**src/rtl/voice_alloc_if.sv**
```systemverilog
// Event handshake between the MIDI parser (master) and the voice allocator (slave).
interface voice_alloc_if;
  logic       evt_valid;
  logic       evt_rdy;
  logic       evt_on;
  logic [6:0] evt_note;
  logic [6:0] evt_vel;

  modport master (output evt_valid, output evt_on, output evt_note, output evt_vel,
                  input evt_rdy);
  modport slave  (input evt_valid, input evt_on, input evt_note, input evt_vel,
                  output evt_rdy);
endinterface

```
**src/rtl/voice_alloc.sv**
```systemverilog
// Four-voice polyphonic allocator: free voices first, then steal the oldest (rank 3).
// Each event is scanned one voice per cycle, then committed in a single cycle.
module voice_alloc #(
  parameter bit STEAL = 1'b1
) (
  input  logic          clk,
  input  logic          rst,
  input  logic          ce,
  input  logic          all_off,
  voice_alloc_if.slave  evt,
  output logic [6:0]    note_num_0,
  output logic [6:0]    note_num_1,
  output logic [6:0]    note_num_2,
  output logic [6:0]    note_num_3,
  output logic [6:0]    note_vel_0,
  output logic [6:0]    note_vel_1,
  output logic [6:0]    note_vel_2,
  output logic [6:0]    note_vel_3,
  output logic [3:0]    active
);

  localparam logic [1:0] IDLE   = 2'd0;
  localparam logic [1:0] SCAN   = 2'd1;
  localparam logic [1:0] COMMIT = 2'd2;

  logic [1:0] state;
  logic [1:0] idx;

  logic       ev_on;
  logic [6:0] ev_note;
  logic [6:0] ev_vel;

  logic       match_found;
  logic [1:0] match_idx;
  logic       free_found;
  logic [1:0] free_idx;
  logic [1:0] oldest_idx;

  logic [6:0] note [4];
  logic [6:0] vel  [4];
  logic [1:0] rank [4];
  logic [3:0] act;

  logic       tgt_valid;
  logic [1:0] tgt_idx;

  assign evt.evt_rdy = (state == IDLE);

  // Retrigger beats free voice, free voice beats stealing.
  always_comb begin
    tgt_valid = 1'b0;
    tgt_idx   = 2'd0;
    if (match_found) begin
      tgt_valid = 1'b1;
      tgt_idx   = match_idx;
    end else if (free_found) begin
      tgt_valid = 1'b1;
      tgt_idx   = free_idx;
    end else if (STEAL) begin
      tgt_valid = 1'b1;
      tgt_idx   = oldest_idx;
    end
  end

  always_ff @(posedge clk or posedge rst) begin
    if (rst) begin
      state       <= IDLE;
      idx         <= 2'd0;
      ev_on       <= 1'b0;
      ev_note     <= 7'd0;
      ev_vel      <= 7'd0;
      match_found <= 1'b0;
      match_idx   <= 2'd0;
      free_found  <= 1'b0;
      free_idx    <= 2'd0;
      oldest_idx  <= 2'd0;
      act         <= 4'd0;
      for (int v = 0; v < 4; v++) begin
        note[v] <= 7'd0;
        vel[v]  <= 7'd0;
        rank[v] <= 2'(v);
      end
    end else if (ce) begin
      if (all_off) begin
        state <= IDLE;
        act   <= 4'd0;
        for (int v = 0; v < 4; v++) begin
          vel[v] <= 7'd0;
        end
      end else begin
        case (state)
          IDLE: begin
            if (evt.evt_valid) begin
              // A note-on with zero velocity is a note-off in MIDI.
              ev_on       <= evt.evt_on && (evt.evt_vel != 7'd0);
              ev_note     <= evt.evt_note;
              ev_vel      <= evt.evt_vel;
              match_found <= 1'b0;
              free_found  <= 1'b0;
              idx         <= 2'd0;
              state       <= SCAN;
            end
          end
          SCAN: begin
            if (act[idx] && (note[idx] == ev_note) && !match_found) begin
              match_found <= 1'b1;
              match_idx   <= idx;
            end
            if (!act[idx] && !free_found) begin
              free_found <= 1'b1;
              free_idx   <= idx;
            end
            if (rank[idx] == 2'd3) begin
              oldest_idx <= idx;
            end
            if (idx == 2'd3) begin
              state <= COMMIT;
            end
            idx <= idx + 2'd1;
          end
          COMMIT: begin
            state <= IDLE;
            if (ev_on) begin
              if (tgt_valid) begin
                note[tgt_idx] <= ev_note;
                vel[tgt_idx]  <= ev_vel;
                act[tgt_idx]  <= 1'b1;
                for (int v = 0; v < 4; v++) begin
                  if (2'(v) == tgt_idx) begin
                    rank[v] <= 2'd0;
                  end else if (rank[v] < rank[tgt_idx]) begin
                    rank[v] <= rank[v] + 2'd1;
                  end
                end
              end
            end else if (match_found) begin
              // Pitch is left in place so the NCO does not jump during release.
              vel[match_idx] <= 7'd0;
              act[match_idx] <= 1'b0;
            end
          end
          default: state <= IDLE;
        endcase
      end
    end
  end

  assign note_num_0 = note[0];
  assign note_num_1 = note[1];
  assign note_num_2 = note[2];
  assign note_num_3 = note[3];
  assign note_vel_0 = vel[0];
  assign note_vel_1 = vel[1];
  assign note_vel_2 = vel[2];
  assign note_vel_3 = vel[3];
  assign active     = act;

endmodule

```
**src/flat_wrapper.sv**
```systemverilog
// flat-port wrapper written by rule: the top's interface ports become plain ports
module voice_alloc_flat 
#(
  parameter bit STEAL = 1'b1
)
  (clk, rst, ce, all_off, note_num_0, note_num_1, note_num_2, note_num_3, note_vel_0, note_vel_1, note_vel_2, note_vel_3, active, evt_evt_valid, evt_evt_on, evt_evt_note, evt_evt_vel, evt_evt_rdy);
  voice_alloc_if evt_i ();
  input  logic clk;
  input  logic rst;
  input  logic ce;
  input  logic all_off;
  output logic [6:0] note_num_0;
  output logic [6:0] note_num_1;
  output logic [6:0] note_num_2;
  output logic [6:0] note_num_3;
  output logic [6:0] note_vel_0;
  output logic [6:0] note_vel_1;
  output logic [6:0] note_vel_2;
  output logic [6:0] note_vel_3;
  output logic [3:0] active;
  input wire logic [$bits(evt_i.evt_valid)-1:0] evt_evt_valid;
  input wire logic [$bits(evt_i.evt_on)-1:0] evt_evt_on;
  input wire logic [$bits(evt_i.evt_note)-1:0] evt_evt_note;
  input wire logic [$bits(evt_i.evt_vel)-1:0] evt_evt_vel;
  output wire logic [$bits(evt_i.evt_rdy)-1:0] evt_evt_rdy;
  assign evt_i.evt_valid = evt_evt_valid;
  assign evt_i.evt_on = evt_evt_on;
  assign evt_i.evt_note = evt_evt_note;
  assign evt_i.evt_vel = evt_evt_vel;
  assign evt_evt_rdy = evt_i.evt_rdy;
  voice_alloc #(.STEAL(STEAL)) u_core (.clk(clk), .rst(rst), .ce(ce), .all_off(all_off), .evt(evt_i), .note_num_0(note_num_0), .note_num_1(note_num_1), .note_num_2(note_num_2), .note_num_3(note_num_3), .note_vel_0(note_vel_0), .note_vel_1(note_vel_1), .note_vel_2(note_vel_2), .note_vel_3(note_vel_3), .active(active));
endmodule
```
**config.mk**
```make
export PLATFORM = asap7
export DESIGN_NAME = voice_alloc_flat
export DESIGN_NICKNAME = d
export VERILOG_FILES = /design/src/rtl/voice_alloc_if.sv /design/src/rtl/voice_alloc.sv /design/src/flat_wrapper.sv
export SDC_FILE = /design/constraint.sdc
export NUM_CORES = 1
export LEC_CHECK = 0
export BUFFER_PORTS_ARGS = -buffer_cell BUFx2_ASAP7_75t_R
export CORE_ASPECT_RATIO = 0.9
export CORE_MARGIN = 1
export CORE_UTILIZATION = 26
export CORNER = WC
export DETAILED_ROUTE_END_ITERATION = 16
export PLACE_DENSITY_LB_ADDON = 0.15
export SLEW_MARGIN = 10
export SYNTH_ARGS = -nofsm -noshare
export SYNTH_HDL_FRONTEND = slang
export SYNTH_SLANG_ARGS = --single-unit
```
**constraint.sdc**
```tcl
# times in ps, capacitances in fF
create_clock -name clk -period 630 [get_ports clk]
set_input_delay 63 -clock clk [delete_from_list [all_inputs] [get_ports clk]]
set_output_delay 63 -clock clk [all_outputs]
set_load 5 [all_outputs]
```
==> Word level (Yosys, flattened, before mapping) <==
Index checks and enable logic that the tools add are counted.
W data, S select, Z words.
{ "op_classes": {"add_sub_neg": 5, "magnitude_cmp": 14, "eq_ne": 13, "muxes": 50, "bitwise": 9, "reduce_logical": 35} }
{ "op_table": {"columns": ["op", "n"], "rows": [
  ["$mux W28", 4],
  ["$bwmux W28", 2],
  ["$mux W2", 18],
  ["$reduce_and A5 Y1", 6],
  ["$and A28 B28 Y28", 1],
  ["$demux W7 S2", 2],
  ["$mux W7", 4],
  ["$not A28 Y28", 1],
  ["$reduce_and A4 Y1", 6],
  ["$mux W4", 4],
  ["$bmux W7 S2", 1],
  ["$reduce_bool A2 Y1", 6],
  ["$add A2 B1 Y2 const B", 5],
  ["$ge A3 B3 Y1 const B", 3],
  ["$lt A2 B3 Y1 const B", 3],
  ["$not A2 Y3", 3],
  ["$bmux W2 S2", 2],
  ["$logic_and A1 B1 Y1", 8],
  ["$lt A2 B2 Y1", 4],
  ["$pmux W2 S2", 2],
  ["$eq A7 B7 Y1", 1],
  ["$reduce_bool A7 Y1", 1],
  ["$eq A2 B2 Y1 const B", 3],
  ["$lt A3 B1 Y1 const B", 2],
  ["20 further kinds", 34]
]} }
{ "totals": {"register_bits": 95, "in_bits": 20, "out_inout_bits": 61, "wordCells": 149} }

==> Logic depth before layout (Yosys ltp) <==
Gate-level depths: netlist of run 1.
{ "depth": {"ltp_word": 11, "depth_mapped": 10, "mapped_depth_nobuf": 7} }

==> Worst setup path after synthesis of run 1 <==
Ideal clock, no wire load.
{ "synth_path": {"path_kind": "register to register", "from": "reg u_core.idx[1]", "to": "reg u_core.match_found", "setup_ps": 37.4, "arrival_ps": 462.9, "t_required_ps": 592.6, "path_slack_ps": 129.6, "stages_incl_launch_ff": 9, "path_buffers": 2, "synth_period_minus_slack_ps": 500.4, "path_cell_list": "DFFASRHQNx1 BUFx12f BUFx12f OA211x2 OA21x2 OR4x1 OR5x1 OA21x2 OAI21x1"} }
{ "synth_between": {"elab_chain_cells": 9, "word_cells_on_any_way": 11, "classes_between": "2 x eq/ne; 5 x mux; 1 x bitwise; 3 x reduce/logical"} }
{ "synth_rtl": {"columns": ["item", "line", "text"], "rows": [
  ["start, declared", "voice_alloc.sv:27", "logic [1:0] idx;"],
  ["start signal, assigned", "voice_alloc.sv:119", "idx <= idx + 2'd1;"],
  ["$not A2 Y3 (not written as such)", "voice_alloc.sv:105", "if (act[idx] && (note[idx] == ev_note) && !match_found) begin"],
  ["$bmux W7 S2", "voice_alloc.sv:105", null],
  ["$mux W7 (not written as such) (2 in a row)", "voice_alloc.sv:105", null],
  ["$eq A7 B7 Y1", "voice_alloc.sv:105", null],
  ["$logic_and A1 B1 Y1 (*) (2 in a row)", "voice_alloc.sv:105", null],
  ["$ne A2 B1 Y1 (no source line) (*)", null, null],
  ["$reduce_and A5 Y1 (no source line) (*)", null, null],
  ["end signal, assigned", "voice_alloc.sv:72", "match_found <= 1'b0;"],
  ["end signal, assigned", "voice_alloc.sv:98", "match_found <= 1'b0;"],
  ["end signal, assigned", "voice_alloc.sv:106", "match_found <= 1'b1;"],
  ["end, declared", "voice_alloc.sv:33", "logic match_found;"]
]} }
Every way passes the cells marked *; elsewhere a longest branch is shown, timed or not. The select of a mux whose other input is x is not followed.
A chain may end at the register's enable or synchronous reset.

==> Worst setup path in the final report of run 1 <==
Ends and elaborated chain as after synthesis.

==> results of run 1 <==
cell usage after synthesis, types with 3 or more instances:
cell type | instances | area share, %
AND5x1 | 3 | 0.46
AND3x1 | 14 | 1.6
OA211x2 | 16 | 2.4
NOR2x1 | 38 | 4.3
AO21x1 | 9 | 1.0
AOI21x1 | 7 | 1.1
BUFx3 | 11 | 1.3
OA221x2 | 4 | 1.2
OA22x2 | 26 | 5.0
INVx1 | 84 | 4.8
OR4x1 | 4 | 0.53
OR2x2 | 5 | 0.57
BUFx2 | 23 | 2.2
DFFASRHQNx1 | 95 | 47
OA21x2 | 70 | 9.3
AND2x2 | 14 | 1.6
AO32x1 | 8 | 1.2
NAND2x1 | 74 | 8.5
NOR3x1 | 5 | 1.0
OAI21x1 | 5 | 0.76
OR3x1 | 17 | 1.9
logic make-up (layout without fill, tap and decap cells):
logic type / Yosys count / after routing / share of synthesized area [%]
flip-flops: 95 / 95 / 47.1
AO/OA/AOI/OAI: 149 / 149 / 23.0
other: 1 / 95 / 0.0572
AND/OR/NAND/NOR: 175 / 175 / 20.7
XOR/XNOR: 1 / 1 / 0.210
buffers and inverters: 120 / 204 / 8.94
report_power, final:
part | leakage (nW) | switching, mW | total [mW] | internal [mW]
combinational | 706 | 0.134 | 0.244 | 0.110
sequential | 201 | 0.0461 | 0.201 | 0.154
clock | 29.4 | 0.0537 | 0.0835 | 0.0298
total | 937 | 0.233 | 0.528 | 0.294
how the worst max path moves through the flow:
stage | from | endpoint | slack [ps] | cells after the start
after global routing | u_core.idx[1] | u_core.match_found | 76 | 8
after floorplan | u_core.idx[1] | u_core.match_found | 130 | 8
after global placement | u_core.idx[1] | u_core.match_found | 105 | 8
after detailed placement | u_core.idx[1] | u_core.match_found | 100 | 8
final | u_core.idx[1] | u_core.match_found | 94 | 8
after CTS | u_core.idx[0] | u_core.match_found | 92 | 8
per-layer routing:
metal,vias up,track usage (%),routed length (um)
M7,-,0,0
M5,0,1.60,55
M2,3117,14.2,781
M4,60,1.61,93
M3,259,12.1,897
M6,0,0,0
M1,2031,-,-
final cells by class:
class | instances | area (sq um)
clock buffers | 10 | 1.09
clock inverters | 6 | 0.860
fillers | 1394 | 197
inverters | 84 | 3.72
multi-input cells | 325 | 33.6
flip-flops and latches | 95 | 36.0
well taps | 118 | 3.44
tie cells | 95 | 4.16
repair buffers | 104 | 7.60
worst max-delay path: stages, from the launching register on:
cell         delay, ps
DFFASRHQNx1         94
BUFx3               70
NAND2x1             23
OA211x2             59
OA21x2              38
OR4x1               57
OR5x1               93
OA21x2              47
OAI21x1             17
timing repair:
item	in CTS	in global routing
hold endpoints to repair	14	1
hold buffers	14	1
resized for setup	0	0
setup buffers	0	0
endpoints found under the setup margin	0	0
==> reports/metrics.csv, run 1 <==
stage;metric;value;unit
outcome;status;finished with violations;
outcome;violations;hold timing;
power;leakage;937;nW
sta;fmax;1870;MHz
clocking;cts_tree;built;
die;start_util;26.6;%
finish;num_antenna_cells;0;
placement;gp_congestion;0.539;
finish;fin_nets;734;
global_routing;grt_use_total;6.05;%
sta;setup_tns;0;ps
worst_setup_path;cp-start-kind;flop;
power;power;0.528;mW
finish;final_cells;837;
power;max-vdd-ir-drop;1320;uV
placement;place_inst;806;
finish;layout_commonest_cell;BUFx2;
global_routing;overflow;0;
worst_setup_path;worstPathMaxFanout;23;
flow_run;drv_cap;0;
placement;hpwl;1380;um
worst_setup_path;reg2reg_depth;8;
route;wire_per_inst;2.18;um
route;dr.pass1.iters;4;
yosys;synth-seq-cells;95;
finish;fin_area;90.5;sq um
yosys;postSynthAreaPerCell;0.141;sq um
route;vias;5467;
sta;fin_crit_sh;85.0;%
route;final_antenna_net_count;0;
finish;drive_gt1_share;35.9;%
clocking;numCtsBuffers;9;
die;die_h;18.3;um
sta;holdWs;-0.663;ps
yosys;ys_seq_area_share;47.1;%
worst_setup_path;ff2ff_setup_slack;94;ps
sta;hold_viol;1;
sta;worst_slew_margin_rel;28.2;%
yosys;synth.distinct_cells;28;
yosys;netlist_area;76.5;sq um
placement;dp_slack;99.6;ps
global_routing;grt_pass1_wl;2820;um
route;drt_wl_total;1830;um
min_path;hold_path.class;input pin to async pin;
yosys;yosysWarnings;1;
finish;final_cell_mix;BUFx2, DFFASRHQNx1, TIEHIx1;
worst_setup_path;required;696;ps
global_routing;grt_max_degree;59;
clocking;path_clk_slew;45;ps
finish;top_register;u_core.rank;
worst_setup_path;worst_setup_path_end_kind;flop;
clocking;root_buffer;BUFx4;
sta;finalCriticalPeriod;536;ps
sta;max_slew.worst_pin.slew;230;ps
sta;setup_viol;0;
finish;syn_to_final_growth;18.3;%
clocking;cts_max_level;3;
route;drt_iter0_drc;111;
finish;largest_register_ffs;8;
yosys;synth_ff_type;DFFASRHQNx1;
finish;fin_util;31.5;%
die;pin_count;81;
clocking;cts_sinks;95;
power;power.density_cell_area;5840;nW/um^2
sta;clock_skew;9.75;ps
worst_setup_path;r2r-end;u_core.match_found;
sta;layout_setup_ws;94.4;ps
clocking;cts_max_path_buffers;2;
worst_setup_path;arrival;602;ps
die;die_area;367;sq um
placement;postPlaceCellArea;87.4;sq um
route;drc;0;
global_routing;grt_pass1_vias;5209;
worst_setup_path;critical_path_class;flop to flop;
yosys;async_flop_share;100;%
die;coreArea;287;sq um
yosys;netlist_instances;541;
die;dieWidth;20.1;um
clocking;clk_latency;103;ps
placement;port_buffers;80;
sta;slew_viol_final;0;
route;vias_per_cell;6.53;
die;fp-row-count;59;
worst_setup_path;timing.rr.start;u_core.idx[1];
sta;rsz0062_at_grt;no;
Power figures use the tool's default switching activity.
==> run 2, diff against run 1 <==
CELL_PAD_IN_SITES_DETAIL_PLACEMENT = 1   (was unset)
CELL_PAD_IN_SITES_GLOBAL_PLACEMENT = 1   (was unset)
CORE_UTILIZATION = 42   (was 26)
==> reports/metrics.csv, run 2 (synthesized netlist as in run 1, its figures left out) <==
stage;metric;value;unit;change
placement;hpwl;1320;um;-4.3%
clocking;cts_max_path_buffers;2;;unchanged
route;drc;0;;unchanged
global_routing;m3_usage;18.2;%;+6.1 points
clocking;clk_latency;96;ps;-7 ps
worst_setup_path;reg2reg_depth;7;;-1
die;dieWidth;16.2;um;-19%
sta;hold_viol;0;;-1
sta;finalCriticalPeriod;566;ps;+30.4 ps
sta;clock_skew;7.65;ps;-2.10 ps
global_routing;grt_pass1_wl;2760;um;-2.3%
min_path;hold_path.class;input pin to flop;;
die;fp-row-count;47;;-20%
global_routing;grt_use_total;9.11;%;+3.1 points
sta;worst_slew_margin_rel;27.8;%;-0.41 points
finish;layout_commonest_cell;BUFx2;;
sta;fmax;1770;MHz;-5.4%
worst_setup_path;worstPathMaxFanout;12;;-48%
worst_setup_path;required;691;ps;-5 ps
sta;fin_crit_sh;89.8;%;+4.8 points
finish;num_antenna_cells;0;;unchanged
finish;top_register;u_core.rank;;
power;leakage;940;nW;+0.32%
route;final_antenna_net_count;0;;unchanged
clocking;root_buffer;BUFx4;;
finish;largest_register_ffs;8;;unchanged
clocking;numCtsBuffers;9;;unchanged
global_routing;overflow;0;;unchanged
clocking;cts_setup_buffers;0;;unchanged
route;wl_m2;710;um;-9.1%
finish;fin_area;89.7;sq um;-0.85%
sta;rsz0062_at_grt;no;;
die;start_util;42.6;%;+16 points
worst_setup_path;worst_setup_path_end_kind;flop;;
worst_setup_path;arrival;627;ps;+25 ps
sta;holdWs;14.8;ps;+15.5 ps
route;m3_length;851;um;-5.1%
clocking;cts_max_level;3;;unchanged
sta;setup_tns;0;ps;unchanged
die;die_area;240;sq um;-35%
power;max-vdd-ir-drop;1520;uV;+15%
die;die_h;14.8;um;-19%
sta;max_slew.worst_pin.slew;231;ps;+1.31 ps
die;pin_count;81;;unchanged
worst_setup_path;critical_path_class;flop to flop;;
route;dr_wl_m4;112;um;+20%
route;drt_wl_total;1730;um;-5.1%
finish;drive_gt1_share;36.0;%;+0.089 points
die;coreArea;180;sq um;-38%
worst_setup_path;cp-start-kind;flop;;
sta;slew_viol_final;0;;unchanged
route;vias_per_cell;6.77;;+3.6%
min_path;min_path_cells;3;;
clocking;cts_tree;built;;
clocking;cts_sinks;95;;unchanged
finish;final_cell_mix;BUFx2, DFFASRHQNx1, TIEHIx1;;
route;vias;5508;;+0.75%
global_routing;grt_util_m2;21.3;%;+7.1 points
global_routing;grt.busiest_layer;M2;;
placement;port_buffers;80;;unchanged
route;wire_per_inst;2.13;um;-2.4%
global_routing;m4_usage;2.14;%;+0.54 points
sta;setup_viol;0;;unchanged
finish;fin_util;50.0;%;+18 points
flow_run;drv_cap;0;;unchanged
finish;fin_nets;735;;+0.14%
route;drt_iter0_drc;134;;+21%
global_routing;grt_pass1_vias;5368;;+3.1%
outcome;status;finished clean;;
finish;n_fill_cell;1243;;-11%
finish;syn_to_final_growth;17.3;%;
clocking;hold_buffers;15;;+1
placement;gp_congestion;0.564;;+4.6%
clocking;cts.repair.resized;0;;unchanged
clocking;path_clk_slew;41;ps;-4 ps
global_routing;grt_max_degree;47;;-20%
route;dr.pass1.iters;4;;unchanged
power;power.density_cell_area;5900;nW/um^2;+0.93%
placement;postPlaceCellArea;86.8;sq um;-0.67%
==> run 2: cell type report <==
| class | count | area (sq um) | area share, % |
|---|---|---|---|
| clock buffer | 14 | 1.62 | 1.80 |
| timing repair buffer | 105 | 7.71 | 8.60 |
| sequential | 95 | 36.0 | 40.1 |
| tie | 95 | 4.16 | 4.63 |
| inverter | 84 | 3.72 | 4.14 |
| tap | 94 | 2.74 | 3.06 |
| multi-input combinational | 325 | 33.6 | 37.5 |
| clock inverter | 2 | 0.146 | 0.163 |
==> run 2: metal layers <==
layer | vias to the layer above | part of all wire (%)
M5 | 0 | 3.4
M7 | - | 0
M2 | 3129 | 41
M3 | 281 | 49
M1 | 2033 | -
M6 | 0 | 0
M4 | 65 | 6.5
==> run 2: worst max-delay path, cell delays in order (launching register included) <==
cell and delay [ps]:
DFFASRHQNx1 116, INVx1 69, OA211x2 90, OA21x2 39
OR4x1 56, OR5x1 92, OA21x2 48, OAI21x1 19
==> run 2: power breakdown <==
group	switching, mW	internal (mW)
Combinational	0.135	0.111
Sequential	0.0460	0.155
Clock	0.0445	0.0371
Total	0.225	0.303
==> run 2: final timing paths <==
check	to	start	slack [ps]
max	u_core.match_found	u_core.idx[0]	64
min	u_core.state[1]	ce	15
max reg2reg	u_core.match_found	u_core.idx[0]	64
min in group asynchronous	u_core.ev_vel[4]	rst	18
max in group asynchronous	u_core.note_num_2[2]	rst	424
min reg2reg	u_core.active[3]	u_core.active[3]	85
==> run 2: per-stage QoR <==
step / std cells / power, mW / setup slack (ps)
after global routing: 814 / 0.550 / 47.4
final: 814 / 0.529 / 64.0
after CTS: 814 / 0.531 / 65.5
after detailed placement: 783 / 0.449 / 71.4
after floorplan: 635 / 0.413 / 130
after global placement: 783 / 0.445 / 86.2
